===== src/rtl/miss_classifier_pkg.sv =====
// Shared types for the miss classifier: recommendation codes, stat selectors,
// access classes and the per-access classification rule.
package miss_classifier_pkg;

  typedef enum logic [1:0] {
    REC_KEEP      = 2'd0,
    REC_INC_ASSOC = 2'd1,
    REC_INC_SIZE  = 2'd2,
    REC_RSVD      = 2'd3
  } rec_code_e;

  typedef enum logic [1:0] {
    STAT_HIT        = 2'd0,
    STAT_COMPULSORY = 2'd1,
    STAT_CAPACITY   = 2'd2,
    STAT_CONFLICT   = 2'd3
  } stat_sel_e;

  // Encoding matches stat_sel_e so the snapshot can be indexed by either.
  typedef enum logic [1:0] {
    CLS_HIT        = 2'd0,
    CLS_COMPULSORY = 2'd1,
    CLS_CAPACITY   = 2'd2,
    CLS_CONFLICT   = 2'd3
  } miss_class_e;

  typedef enum logic [1:0] {
    ST_COUNT  = 2'd0,
    ST_DECIDE = 2'd1,
    ST_REPORT = 2'd2
  } mc_state_e;

  function automatic miss_class_e classify_access(input logic real_hit,
                                                  input logic full_assoc_hit,
                                                  input logic full_assoc_full);
    miss_class_e cls;
    if (real_hit) begin
      cls = CLS_HIT;
    end else if (full_assoc_hit) begin
      cls = CLS_CONFLICT;
    end else if (full_assoc_full) begin
      cls = CLS_CAPACITY;
    end else begin
      cls = CLS_COMPULSORY;
    end
    return cls;
  endfunction

endpackage


===== src/rtl/miss_classifier_chk.sv =====
// Elaboration-time parameter checks for miss_classifier.
module miss_classifier_chk #(
  parameter int CNT_W       = 16,
  parameter int WINDOW_LOG2 = 10
) ();

  // A full window must fit in a counter, otherwise class counts could wrap.
  if (WINDOW_LOG2 >= CNT_W) begin : g_bad_window
    $error("miss_classifier: WINDOW_LOG2 must be smaller than CNT_W");
  end

  if (WINDOW_LOG2 < 1) begin : g_tiny_window
    $error("miss_classifier: WINDOW_LOG2 must be at least 1");
  end

endmodule


===== src/rtl/miss_classifier.sv =====
// Classifies cache accesses against a shadow fully-associative tracker, counts
// classes per window and issues a resize/reassociate recommendation.
module miss_classifier
  import miss_classifier_pkg::*;
#(
  parameter int CNT_W       = 16,
  parameter int WINDOW_LOG2 = 10,
  parameter int CONF_SHIFT  = 1,
  parameter int CAP_SHIFT   = 1
) (
  input  logic             clk,
  input  logic             rst,
  input  logic             access_valid,
  input  logic             real_hit,
  input  logic             full_assoc_hit,
  input  logic             full_assoc_full,
  input  logic             cfg_clear,
  output logic             rec_valid,
  input  logic             rec_ready,
  output logic [1:0]       rec_code,
  output logic             rec_overrun,
  input  logic [1:0]       stat_sel,
  output logic [CNT_W-1:0] stat_data
);

  localparam int ACC_W = WINDOW_LOG2 + 1;
  localparam int SUM_W = CNT_W + 2;
  localparam logic [ACC_W-1:0] LAST_ACC = ACC_W'((1 << WINDOW_LOG2) - 1);

  miss_classifier_chk #(.CNT_W(CNT_W), .WINDOW_LOG2(WINDOW_LOG2)) u_chk ();

  logic [CNT_W-1:0] live_r     [4];
  logic [CNT_W-1:0] live_nxt_s [4];
  logic [CNT_W-1:0] snap_r     [4];
  logic [ACC_W-1:0] access_cnt_r;
  logic [CNT_W-1:0] stat_data_r;
  logic [SUM_W-1:0] miss_sum_s;
  miss_class_e      cls_s;
  rec_code_e        dec_s;
  rec_code_e        rec_code_r;
  mc_state_e        state_r;
  logic             win_close_s;
  logic             rec_valid_r;
  logic             rec_overrun_r;

  // Classification, next live counts, window-close detect and the decision.
  always_comb begin
    cls_s       = classify_access(real_hit, full_assoc_hit, full_assoc_full);
    win_close_s = access_valid && (access_cnt_r == LAST_ACC);
    for (int i = 0; i < 4; i++) begin
      if (access_valid && (cls_s == miss_class_e'(i))) begin
        live_nxt_s[i] = live_r[i] + CNT_W'(1'b1);
      end else begin
        live_nxt_s[i] = live_r[i];
      end
    end
    miss_sum_s = SUM_W'(snap_r[CLS_COMPULSORY]) + SUM_W'(snap_r[CLS_CAPACITY])
               + SUM_W'(snap_r[CLS_CONFLICT]);
    // Conflict takes priority: adding ways is cheaper than growing the cache.
    if (miss_sum_s == '0) begin
      dec_s = REC_KEEP;
    end else if (SUM_W'(snap_r[CLS_CONFLICT]) > (miss_sum_s >> CONF_SHIFT)) begin
      dec_s = REC_INC_ASSOC;
    end else if (SUM_W'(snap_r[CLS_CAPACITY]) > (miss_sum_s >> CAP_SHIFT)) begin
      dec_s = REC_INC_SIZE;
    end else begin
      dec_s = REC_KEEP;
    end
  end

  // Live counters, window snapshot, decision FSM and sticky overrun flag.
  always_ff @(posedge clk) begin
    if (rst) begin
      for (int i = 0; i < 4; i++) begin
        live_r[i] <= '0;
        snap_r[i] <= '0;
      end
      access_cnt_r  <= '0;
      state_r       <= ST_COUNT;
      rec_code_r    <= REC_KEEP;
      rec_valid_r   <= 1'b0;
      rec_overrun_r <= 1'b0;
    end else if (cfg_clear) begin
      for (int i = 0; i < 4; i++) begin
        live_r[i] <= '0;
      end
      access_cnt_r  <= '0;
      state_r       <= ST_COUNT;
      rec_valid_r   <= 1'b0;
      rec_overrun_r <= 1'b0;
    end else begin
      if (win_close_s) begin
        for (int i = 0; i < 4; i++) begin
          live_r[i] <= '0;
        end
        access_cnt_r <= '0;
      end else begin
        live_r <= live_nxt_s;
        if (access_valid) begin
          access_cnt_r <= access_cnt_r + ACC_W'(1'b1);
        end
      end

      // A window closing outside COUNT is dropped; only the flag records it.
      if (win_close_s && (state_r != ST_COUNT)) begin
        rec_overrun_r <= 1'b1;
      end

      case (state_r)
        ST_COUNT: begin
          if (win_close_s) begin
            snap_r  <= live_nxt_s;
            state_r <= ST_DECIDE;
          end
        end
        ST_DECIDE: begin
          rec_code_r  <= dec_s;
          rec_valid_r <= 1'b1;
          state_r     <= ST_REPORT;
        end
        ST_REPORT: begin
          if (rec_ready) begin
            rec_valid_r <= 1'b0;
            state_r     <= ST_COUNT;
          end
        end
        default: begin
          rec_valid_r <= 1'b0;
          state_r     <= ST_COUNT;
        end
      endcase
    end
  end

  // Registered snapshot readback.
  always_ff @(posedge clk) begin
    if (rst) begin
      stat_data_r <= '0;
    end else begin
      stat_data_r <= snap_r[stat_sel];
    end
  end

  assign rec_valid   = rec_valid_r;
  assign rec_code    = rec_code_r;
  assign rec_overrun = rec_overrun_r;
  assign stat_data   = stat_data_r;

endmodule


===== config.mk =====
export PLATFORM = asap7
export DESIGN_NAME = miss_classifier
export DESIGN_NICKNAME = d
export VERILOG_FILES = /design/src/rtl/miss_classifier_pkg.sv /design/src/rtl/miss_classifier_chk.sv /design/src/rtl/miss_classifier.sv
export SDC_FILE = /design/constraint.sdc
export NUM_CORES = 1
export LEC_CHECK = 0
export CORE_ASPECT_RATIO = 1.1
export CORE_MARGIN = 3
export CORE_UTILIZATION = 50
export CORNER = BC
export CTS_BUF_LIST = BUFx16f_ASAP7_75t_R
export CTS_CLUSTER_SIZE = 14
export DETAILED_ROUTE_END_ITERATION = 7
export DONT_BUFFER_PORTS = 1
export PLACE_DENSITY = 0.67
export SYNTH_ARGS = -nofsm -noshare
export SYNTH_HDL_FRONTEND = slang
export SYNTH_SLANG_ARGS = --single-unit

===== constraint.sdc =====
# times in ps, capacitances in fF
create_clock -name clk -period 580 [get_ports clk]
set_input_delay 0 -clock clk [delete_from_list [all_inputs] [get_ports clk]]
set_output_delay 0 -clock clk [all_outputs]
set_load 2 [all_outputs]

# --- Yosys cells after proc, flatten, opt, wreduce, memory -nomap -nowiden ---
# Cells that the tools add are included.
classes:
  add_sub_neg: 7
  n_lt_le_gt_ge: 3
  n_eq_ne: 8
  mux: 18
  n_bitwise: 3
  n_reduce_logical: 16
op_table:
  columns: ["operator", "count"]
  rows:
  - ["2-to-1 mux 16 bit", 6]
  - ["adder 16 x 1 -> 16 bit, second input constant", 4]
  - ["> comparator 16 x 17 -> 1 bit", 2]
  - ["binary-select mux 16 bit (select 2 bit)", 1]
  - ["adder 17 x 16 -> 18 bit", 1]
  - ["zero test 18 bit", 1]
  - ["adder 16 x 16 -> 17 bit", 1]
  - ["2-to-1 mux 2 bit", 8]
  - ["adder 11 x 1 -> 11 bit, second input constant", 1]
  - ["equality test 11 x 10 -> 1 bit, second input constant", 1]
  - ["equality test 2 bit, second input constant", 3]
  - ["logical AND 1 bit", 6]
  - ["case mux 2 bit (3 select lines)", 1]
  - ["AND reduction 2 bit", 3]
  - ["equality test 2 x 1 -> 1 bit, second input constant", 2]
  - ["zero test 2 bit", 2]
  - ["inequality test 2 bit, second input constant", 2]
  - [">= comparator 3 bit, second input constant", 1]
  - ["inverter 2 -> 3 bit", 1]
  - ["case mux 1 bit (3 select lines)", 1]
  - ["AND reduction 3 bit", 1]
  - ["OR reduction 3 bit", 1]
  - ["inverter 1 bit", 2]
  - ["nonzero test 2 bit", 1]
  - ["2 further kinds", 2]
totals:
  register_bits: 161
  in_bits: 10
  output_inout_bits: 20
  wordCells: 69

# --- Logic depth before layout (Yosys ltp) ---
# Gate-level depths: netlist of the first run.
logic_depth:
  ltp_word: 6
  ltp_mapped: 15
  depth_no_buf: 15

# --- Least setup slack after synthesis of the first run ---
# No wires, ideal clock.
synth_timing:
  path_type: "register -> register"
  start: "register snap_r[21] (netlist bit)"
  end: "register rec_code_r[0], in the netlist rec_code[0]"
  setup_ps: 9.2
  arrival_ps: 409.2
  t_required_ps: 570.8
  setup_slack_ps: 161.6
  stages_incl_launch_ff: 14
  n_path_buf: 0
  synth_period_minus_slack_ps: 418.4
  path_cell_list: "DFFHQNx1 -> INVx1 -> FAx1 -> OAI22x1 -> AOI22x1 -> NAND2x1 -> OA21x2 -> AO21x1 -> AND4x1 -> XNOR2x2 -> OR5x1 -> OR3x1 -> AND5x1 -> AO32x1"
synth_via:
  elab_chain_cells: 5
  elab_cells_between_ends: 6
  cone_classes: "2 x add/sub; 1 x order compare; 2 x mux; 1 x reduce/logical"
synth_lines:
  columns: ["element", "line_no", "source"]
  rows:
  - ["from (decl)", "miss_classifier.sv:34", "logic [CNT_W-1:0] snap_r [4];"]
  - ["from (signal assigned)", "miss_classifier.sv:112", "snap_r <= live_nxt_s;"]
  - ["adder 16 x 16 -> 17 bit (*)", "miss_classifier.sv:57", "miss_sum_s = SUM_W'(snap_r[CLS_COMPULSORY]) + SUM_W'(snap_r[CLS_CAPACITY])"]
  - ["adder 17 x 16 -> 18 bit (*)", "miss_classifier.sv:58", "+ SUM_W'(snap_r[CLS_CONFLICT]);"]
  - ["> comparator 16 x 17 -> 1 bit", "miss_classifier.sv:62", "end else if (SUM_W'(snap_r[CLS_CONFLICT]) > (miss_sum_s >> CONF_SHIFT)) begin"]
  - ["2-to-1 mux 2 bit", "miss_classifier.sv:62", null]
  - ["2-to-1 mux 2 bit (*)", "miss_classifier.sv:60", "if (miss_sum_s == '0) begin"]
  - ["to (signal assigned)", "miss_classifier.sv:117", "rec_code_r <= dec_s;"]
  - ["to (decl)", "miss_classifier.sv:40", "rec_code_e rec_code_r;"]
# Mark *: on every way between the ends. The rest lies on a longest branch, timed or not.
# A chain may end at the register's enable or synchronous reset.

# --- Final worst setup path of the first run ---
layout_timing:
  start: "register snap_r[23] (netlist bit)"
  end: "register rec_code_r[0], in the netlist rec_code[0]"
# Same word-level chain as after synthesis.

==> results of run 1 <==
power by group through the flow:
stage / logic [W] / registers, W / clock network [W]
floorplan: 0.0000254 / 0.000436 / 0
global placement: 0.0000226 / 0.000436 / 0
detailed placement: 0.0000227 / 0.000436 / 0
CTS: 0.0000329 / 0.000425 / 0.000495
global route: 0.0000349 / 0.000424 / 0.000510
finish: 0.0000331 / 0.000424 / 0.000489
synthesized netlist by cell type, drive strengths merged:
cell,instances,area [um^2]
AO31,1,0.2333
OA222,1,0.1750
AND3,66,5.774
AOI221,1,0.2041
AO211,4,0.9331
NOR2,23,2.012
AND5,1,0.1166
OR3,35,3.091
AO22,6,0.7873
FA,16,3.266
AND4,6,0.6124
AOI21,13,1.516
OR2,70,6.124
AND2,51,4.461
OA21,26,2.654
MAJ,17,2.231
XNOR2,38,6.094
OA211,95,11.08
AO21,17,1.487
AO221,5,0.7290
AOI22,3,0.4374
OA22,1,0.1458
AOI211,2,0.3499
NAND2,71,6.269
NOR3,4,0.6415
OR4,12,1.225
XOR2,60,9.623
OA31,1,0.2187
BUF,56,4.082
OR5,13,1.516
DFFHQN,161,46.95
OAI21,28,3.266
INV,102,4.476
OAI22,6,0.8748
AO32,4,0.4666
critical path: stages, from the launching register on:
cell and delay [ps]:
DFFHQNx1 42, INVx1 31, FAx1 108, NAND2x1 42, AOI21x1 23, OAI21x1 22, OA21x2 28, AO21x1 17
AND4x1 31, XNOR2x2 28, OR5x1 38, OR3x1 23, AND5x1 19, BUFx2 13, AO32x1 21, BUFx2 14
path summary, 6_finish.rpt:
kind / start / end
max: snap_r[23]$_SDFFE_PP0P_ / rec_code[0]$_SDFFE_PP0P_
min: rst / snap_r[30]$_SDFFE_PP0P_
max reg2reg: snap_r[23]$_SDFFE_PP0P_ / rec_code[0]$_SDFFE_PP0P_
min reg2reg: access_cnt_r[10]$_SDFFE_PP0P_ / access_cnt_r[10]$_SDFFE_PP0P_
logic make-up after synthesis:
| kind of cell | share of synthesized area |
|---|---|
| buf+inv | 0.06381 |
| compound gates | 0.1906 |
| xor+xnor | 0.1172 |
| flops | 0.3500 |
| fa+ha+maj | 0.04098 |
| simple gates | 0.2374 |
metrics by stage:
step / cells / hold slack (ps) / area, um^2
2_1_floorplan: 1016 / 13.82 / 134.1
3_3_place_gp: 1089 / -3.327 / 134.1
3_5_place_dp: 1089 / -3.483 / 134.1
4_1_cts: 1155 / 0.5527 / 143.6
5_1_grt: 1158 / 0.7946 / 143.8
6_report: 1158 / 2.505 / 143.8
metal layers:
metal  GRT usage  share of wire
M2        0.1534           0.42
M3        0.1203           0.47
M4       0.01495          0.082
M5       0.01525          0.019
M6             0              0
M7             0              0
repair_timing:
| action | in CTS | in global routing |
|---|---|---|
| endpoints found under the hold margin | 54 | 2 |
| endpoints found under the setup margin | 0 | 0 |
| hold buffers | 34 | 3 |
registers in the layout (all words and copies together), names as in the netlist:
register and count:
rec_code 2, live_r 64, rec_valid 1, state_r 2
snap_r 64, stat_data 16, access_cnt_r 11, rec_overrun 1
layout make-up:
type | instances | area [um^2]
clock buffer | 18 | 5.774
fill | 1335 | 116.5
tap | 124 | 3.616
timing repair buffer | 42 | 3.135
inverter | 102 | 4.476
clock inverter | 14 | 1.283
multi-input combinational | 697 | 78.62
sequential | 161 | 46.95
cells in the final DEF, fill, tap and decap left out, types with 3 or more instances in the layout:
cell type	synthesis	layout
AOI22x1	3	3
OAI21x1	28	28
AO21x1	17	17
OA211x2	95	95
AND2x2	51	51
FAx1	16	16
AND4x1	6	6
AO32x1	4	4
AO22x1	6	6
AO221x1	5	5
OR4x1	12	12
NAND2x1	70	70
BUFx2	56	37
AND3x1	66	66
NOR3x1	4	4
INVx3	0	7
OA21x2	26	26
BUFx3	0	5
NOR2x1	23	23
OAI22x1	6	6
AOI21x1	13	13
XNOR2x2	38	38
XOR2x2	60	60
DFFHQNx1	161	161
OR5x1	13	13
OR2x2	70	70
AO211x2	4	4
INVx1	101	104
BUFx16f	0	18
OR3x1	33	33
MAJx2	17	17
==> metrics.cfg, run 1 <==
[setup_path]
cp_max_fo = 7
end_kind = flop
path_class = reg2reg
critPathRequiredTime_ps = 620
setup.worst_path.start_class = flop
reg2reg_depth = 15
reg2reg_setup_slack_ps = 69
crit_arrival_ps = 551

[drt]
wl_m4_um = 215
wirelength_um = 2622
wl_m3_um = 1244
m2Wirelength_um = 1110
via_per_inst = 7.549
wl_per_cell_um = 2.264
firstDrtPassIters = 4
drc = 0
ant_nets = 0
num_vias = 8742
drtIter0Drc = 224

[synthesis]
syn-cell-area_um2 = 134.1
synth_nets = 1042
yosys_warnings = 1
synth_cells = 1016
ys_seq_area_frac = 0.3500
yosys_register_bits = 161
synth_cell_type_count = 38
avgSynthCellArea_um2 = 0.1320

[floorplan]
die_w_um = 21.62
ios = 30
dieArea_um2 = 501.0
die_h_um = 23.18
core_um2 = 260.3
start_util = 0.5152
num_rows = 62

[power]
internal_power_w = 0.0007328
p_per_area_nw_per_um2 = 6584
seqPwrFrac = 0.448
swShare = 0.2262
switchingPower_w = 0.0002142
clockPowerShare = 0.517
power.leakage_nw = 102.9
p_total_w = 0.0009471
ir_drop_uv = 3638
comb_power_share = 0.035

[sta]
period_share = 0.8817
slew_violations = 0
setup_tns_ps = 0
slew_headroom = 0.3007
tightest_slew_ps = 223.8
fin_ws_ps = 68.60
max_freq_mhz = 1955
setup_viol = 0
hold_viol = 0
fin_crit_ps = 511.4
rsz0062_at_grt = no
finClkSkew_ps = 5.090

[min_path]
hold_depth = 5
holdCritPathClass = in2reg

[clocking]
cts.path.max_buffers = 2
cts_setup_buffers = 0
cts_htree_levels = 4
clkSlewWorstSetupHoldPaths_ps = 11
cts_root_buf = BUFx16f
cts_resized = 0
insertion_delay_ps = 48
cts_tree = done
clock-sinks = 161
cts_buffers = 17

[layout]
area_growth_pct = 7.251
nets = 1047
antennaDiodeCount = 0
drive_gt1_frac = 0.4255
fin_util = 0.5525

[global_routing]
grt.total_usage = 0.06270
grt_pass1_vias = 7652
overflow = 0
grt_start_max_net_pins = 72
grt_pass1_wl_um = 4028

[outcome]
status = finished, final reports clean

[flow_run]
maxCapViolations = 0

[placed_design]
portBuffers = 0
pre_cts_ws_ps = 99.73
finalWeightedCongestion = 0.5693
dp_hpwl_um = 1880

Note: power is estimated with default switching activity, not from simulation.
==> inputs of run 2 (changes only) <==
--- a/config.mk
+++ b/config.mk
@@ -5,6 +5,7 @@
 export SDC_FILE = /design/constraint.sdc
 export NUM_CORES = 1
 export LEC_CHECK = 0
+export BUFFER_PORTS_ARGS = -buffer_cell BUFx2_ASAP7_75t_R
 export CORE_ASPECT_RATIO = 1.1
 export CORE_MARGIN = 3
 export CORE_UTILIZATION = 50
@@ -12,8 +13,7 @@
 export CTS_BUF_LIST = BUFx16f_ASAP7_75t_R
 export CTS_CLUSTER_SIZE = 14
 export DETAILED_ROUTE_END_ITERATION = 7
-export DONT_BUFFER_PORTS = 1
-export PLACE_DENSITY = 0.67
+export PLACE_DENSITY = 0.68
 export SYNTH_ARGS = -nofsm -noshare
 export SYNTH_HDL_FRONTEND = slang
 export SYNTH_SLANG_ARGS = --single-unit
==> run 2 against run 1 <==
Effect of this change: worst hold slack improved by 1.8 ps; routed wire length decreased by 4.7%; total power increased by 3.0%; sequential cell count unchanged; cell count increased by 0.69%; clock skew increased by 2.9 ps; critical endpoint unchanged; count of clock-buffer cells in the layout increased by 2; non-clock buffer count increased by 9.
==> metrics.cfg, run 2 (same netlist as run 1, synthesis figures left out) <==
[min_path]
min_from = access_valid
holdCritPathClass = in2reg

[clocking]
cts_setup_buffers = 0  ; unchanged
clock-sinks = 161  ; unchanged
cts.hold.buffers_added = 16  ; -53%
cts_tree = done
insertion_delay_ps = 50  ; +2 ps
cts_buffers = 17  ; unchanged
cts_htree_levels = 4  ; unchanged
cts_root_buf = BUFx16f
cts_resized = 0  ; unchanged
clkSlewWorstSetupHoldPaths_ps = 10  ; about the same
cts.path.max_buffers = 2  ; unchanged

[power]
ir_drop_uv = 3565  ; -2.0%
power.leakage_nw = 103.9  ; +0.97%
p_per_area_nw_per_um2 = 6728  ; +2.2%

[setup_path]
setup.worst_path.start_class = flop
cp_max_fo = 7  ; unchanged
critPathLaunch = snap_r[23]$_SDFFE_PP0P_
reg2reg_from = snap_r[23]$_SDFFE_PP0P_
path_class = reg2reg
critPathRequiredTime_ps = 622  ; +2 ps
end_kind = flop
crit_arrival_ps = 524  ; -27 ps

[drt]
wl_per_cell_um = 2.144  ; -5.3%
ant_nets = 0  ; unchanged
via_per_inst = 7.504  ; -0.60%
firstDrtPassIters = 4  ; unchanged
drtIter0Drc = 216  ; -3.6%
wirelength_um = 2500  ; -4.7%
num_vias = 8750  ; +0.092%
drc = 0  ; unchanged

[sta]
rsz0062_at_grt = no
max_freq_mhz = 2073  ; +6.0%
setup_viol = 0  ; unchanged
period_share = 0.8319  ; -0.04981
slew_headroom = 0.2905  ; -0.01021
tightest_slew_ps = 227.1  ; +3.266 ps
hold_viol = 0  ; unchanged
setup_tns_ps = 0  ; unchanged
finClkSkew_ps = 8.019  ; +2.928 ps
fin_crit_ps = 482.5  ; -28.89 ps
slew_violations = 0  ; unchanged

[outcome]
status = finished, final reports clean

[global_routing]
overflow = 0  ; unchanged
grt_pass1_wl_um = 3933  ; -2.4%
grt_pass1_vias = 7702  ; +0.65%
grt_start_max_net_pins = 72  ; unchanged
grt.total_usage = 0.06043  ; -0.002271

[layout]
multiInputGateArea_um2 = 78.62  ; unchanged
final_common_cell = DFFHQNx1
final_cell_mix = 161 x DFFHQNx1, 102 x INVx1, 95 x OA211x2, 70 x OR2x2, 70 x NAND2x1
antennaDiodeCount = 0  ; unchanged
drive_gt1_frac = 0.4319  ; +0.006330
area_growth_pct = 8.067
fillers = 1366  ; +2.3%
nets = 1056  ; +0.86%
seq_area_um2 = 46.95  ; unchanged
final_cell_area_um2 = 144.9  ; +0.76%

[floorplan]
core_um2 = 260.3  ; unchanged
ios = 30  ; unchanged
num_rows = 62  ; unchanged
start_util = 0.5152  ; unchanged
die_h_um = 23.18  ; unchanged
dieArea_um2 = 501.0  ; unchanged
die_w_um = 21.62  ; unchanged

[placed_design]
dp_hpwl_um = 1848  ; -1.7%
finalWeightedCongestion = 0.5617  ; -1.3%
dpl_cell_area_um2 = 136.3  ; +1.6%
portBuffers = 29  ; +29

[flow_run]
maxCapViolations = 0  ; unchanged

-- run 2: cell count changes in the layout (fill, tap and decap cells not counted), sizes merged --
cell  delta
BUF     +11
INV      -3
-- run 2: worst paths after layout --
check	slack (ps)	endpoint	cells past startpoint
max	97	rec_code[0]$_SDFFE_PP0P_	13
min	4	live_r[48]$_SDFF_PP0_	5
max reg2reg	97	rec_code[0]$_SDFFE_PP0P_	13
min reg2reg	43	access_cnt_r[10]$_SDFFE_PP0P_	2
-- run 2: worst max-delay path, cell delays in order (launching register included) --
cell and delay (ps):
DFFHQNx1 42, INVx1 31, FAx1 110, NAND2x1 42, AOI21x1 22, OAI21x1 21, OA21x2 27, AO21x1 17
AND4x1 31, XNOR2x2 28, OR5x1 37, OR3x1 22, AND5x1 18, AO32x1 22
-- run 2: per-stage QoR --
stage | power (W) | instances | setup WS [ps] | util | hold slack (ps)
after floorplan | 0.0004615 | 1016 | 161.6 | - | 13.82
after global placement | 0.0004690 | 1119 | 107.0 | 0.5235 | 16.97
after detailed placement | 0.0004690 | 1119 | 99.29 | 0.5235 | 17.04
after CTS | 0.0009814 | 1166 | 99.06 | 0.5567 | 2.138
after global routing | 0.0009944 | 1166 | 83.29 | 0.5567 | 4.012
final | 0.0009752 | 1166 | 97.49 | 0.5567 | 4.348
-- run 2: per-layer routing --
layer / GRT usage / vias up / routed length, um
M7: 0 / - / 0
M6: 0 / 0 / 0
M5: 0.01288 / 0 / 37
M4: 0.01620 / 30 / 193
M3: 0.1142 / 357 / 1178
M2: 0.1500 / 4911 / 1090
M1: - / 3452 / -
-- run 2: power by group --
group	switching (W)	total, W	internal, W	leakage [nW]
sequential	0.00000103	0.000424	0.000423	26.5
combinational	0.0000192	0.0000348	0.0000155	70.3
clock	0.000192	0.000516	0.000324	7.12
-- run 2: area by class of cell --
cell class	count	area share
multi-input combinational	697	0.5424
sequential	161	0.3239
clock buffer	20	0.04426
inverter	102	0.03088
timing repair buffer	51	0.02625
tap	124	0.02495
clock inverter	11	0.007343
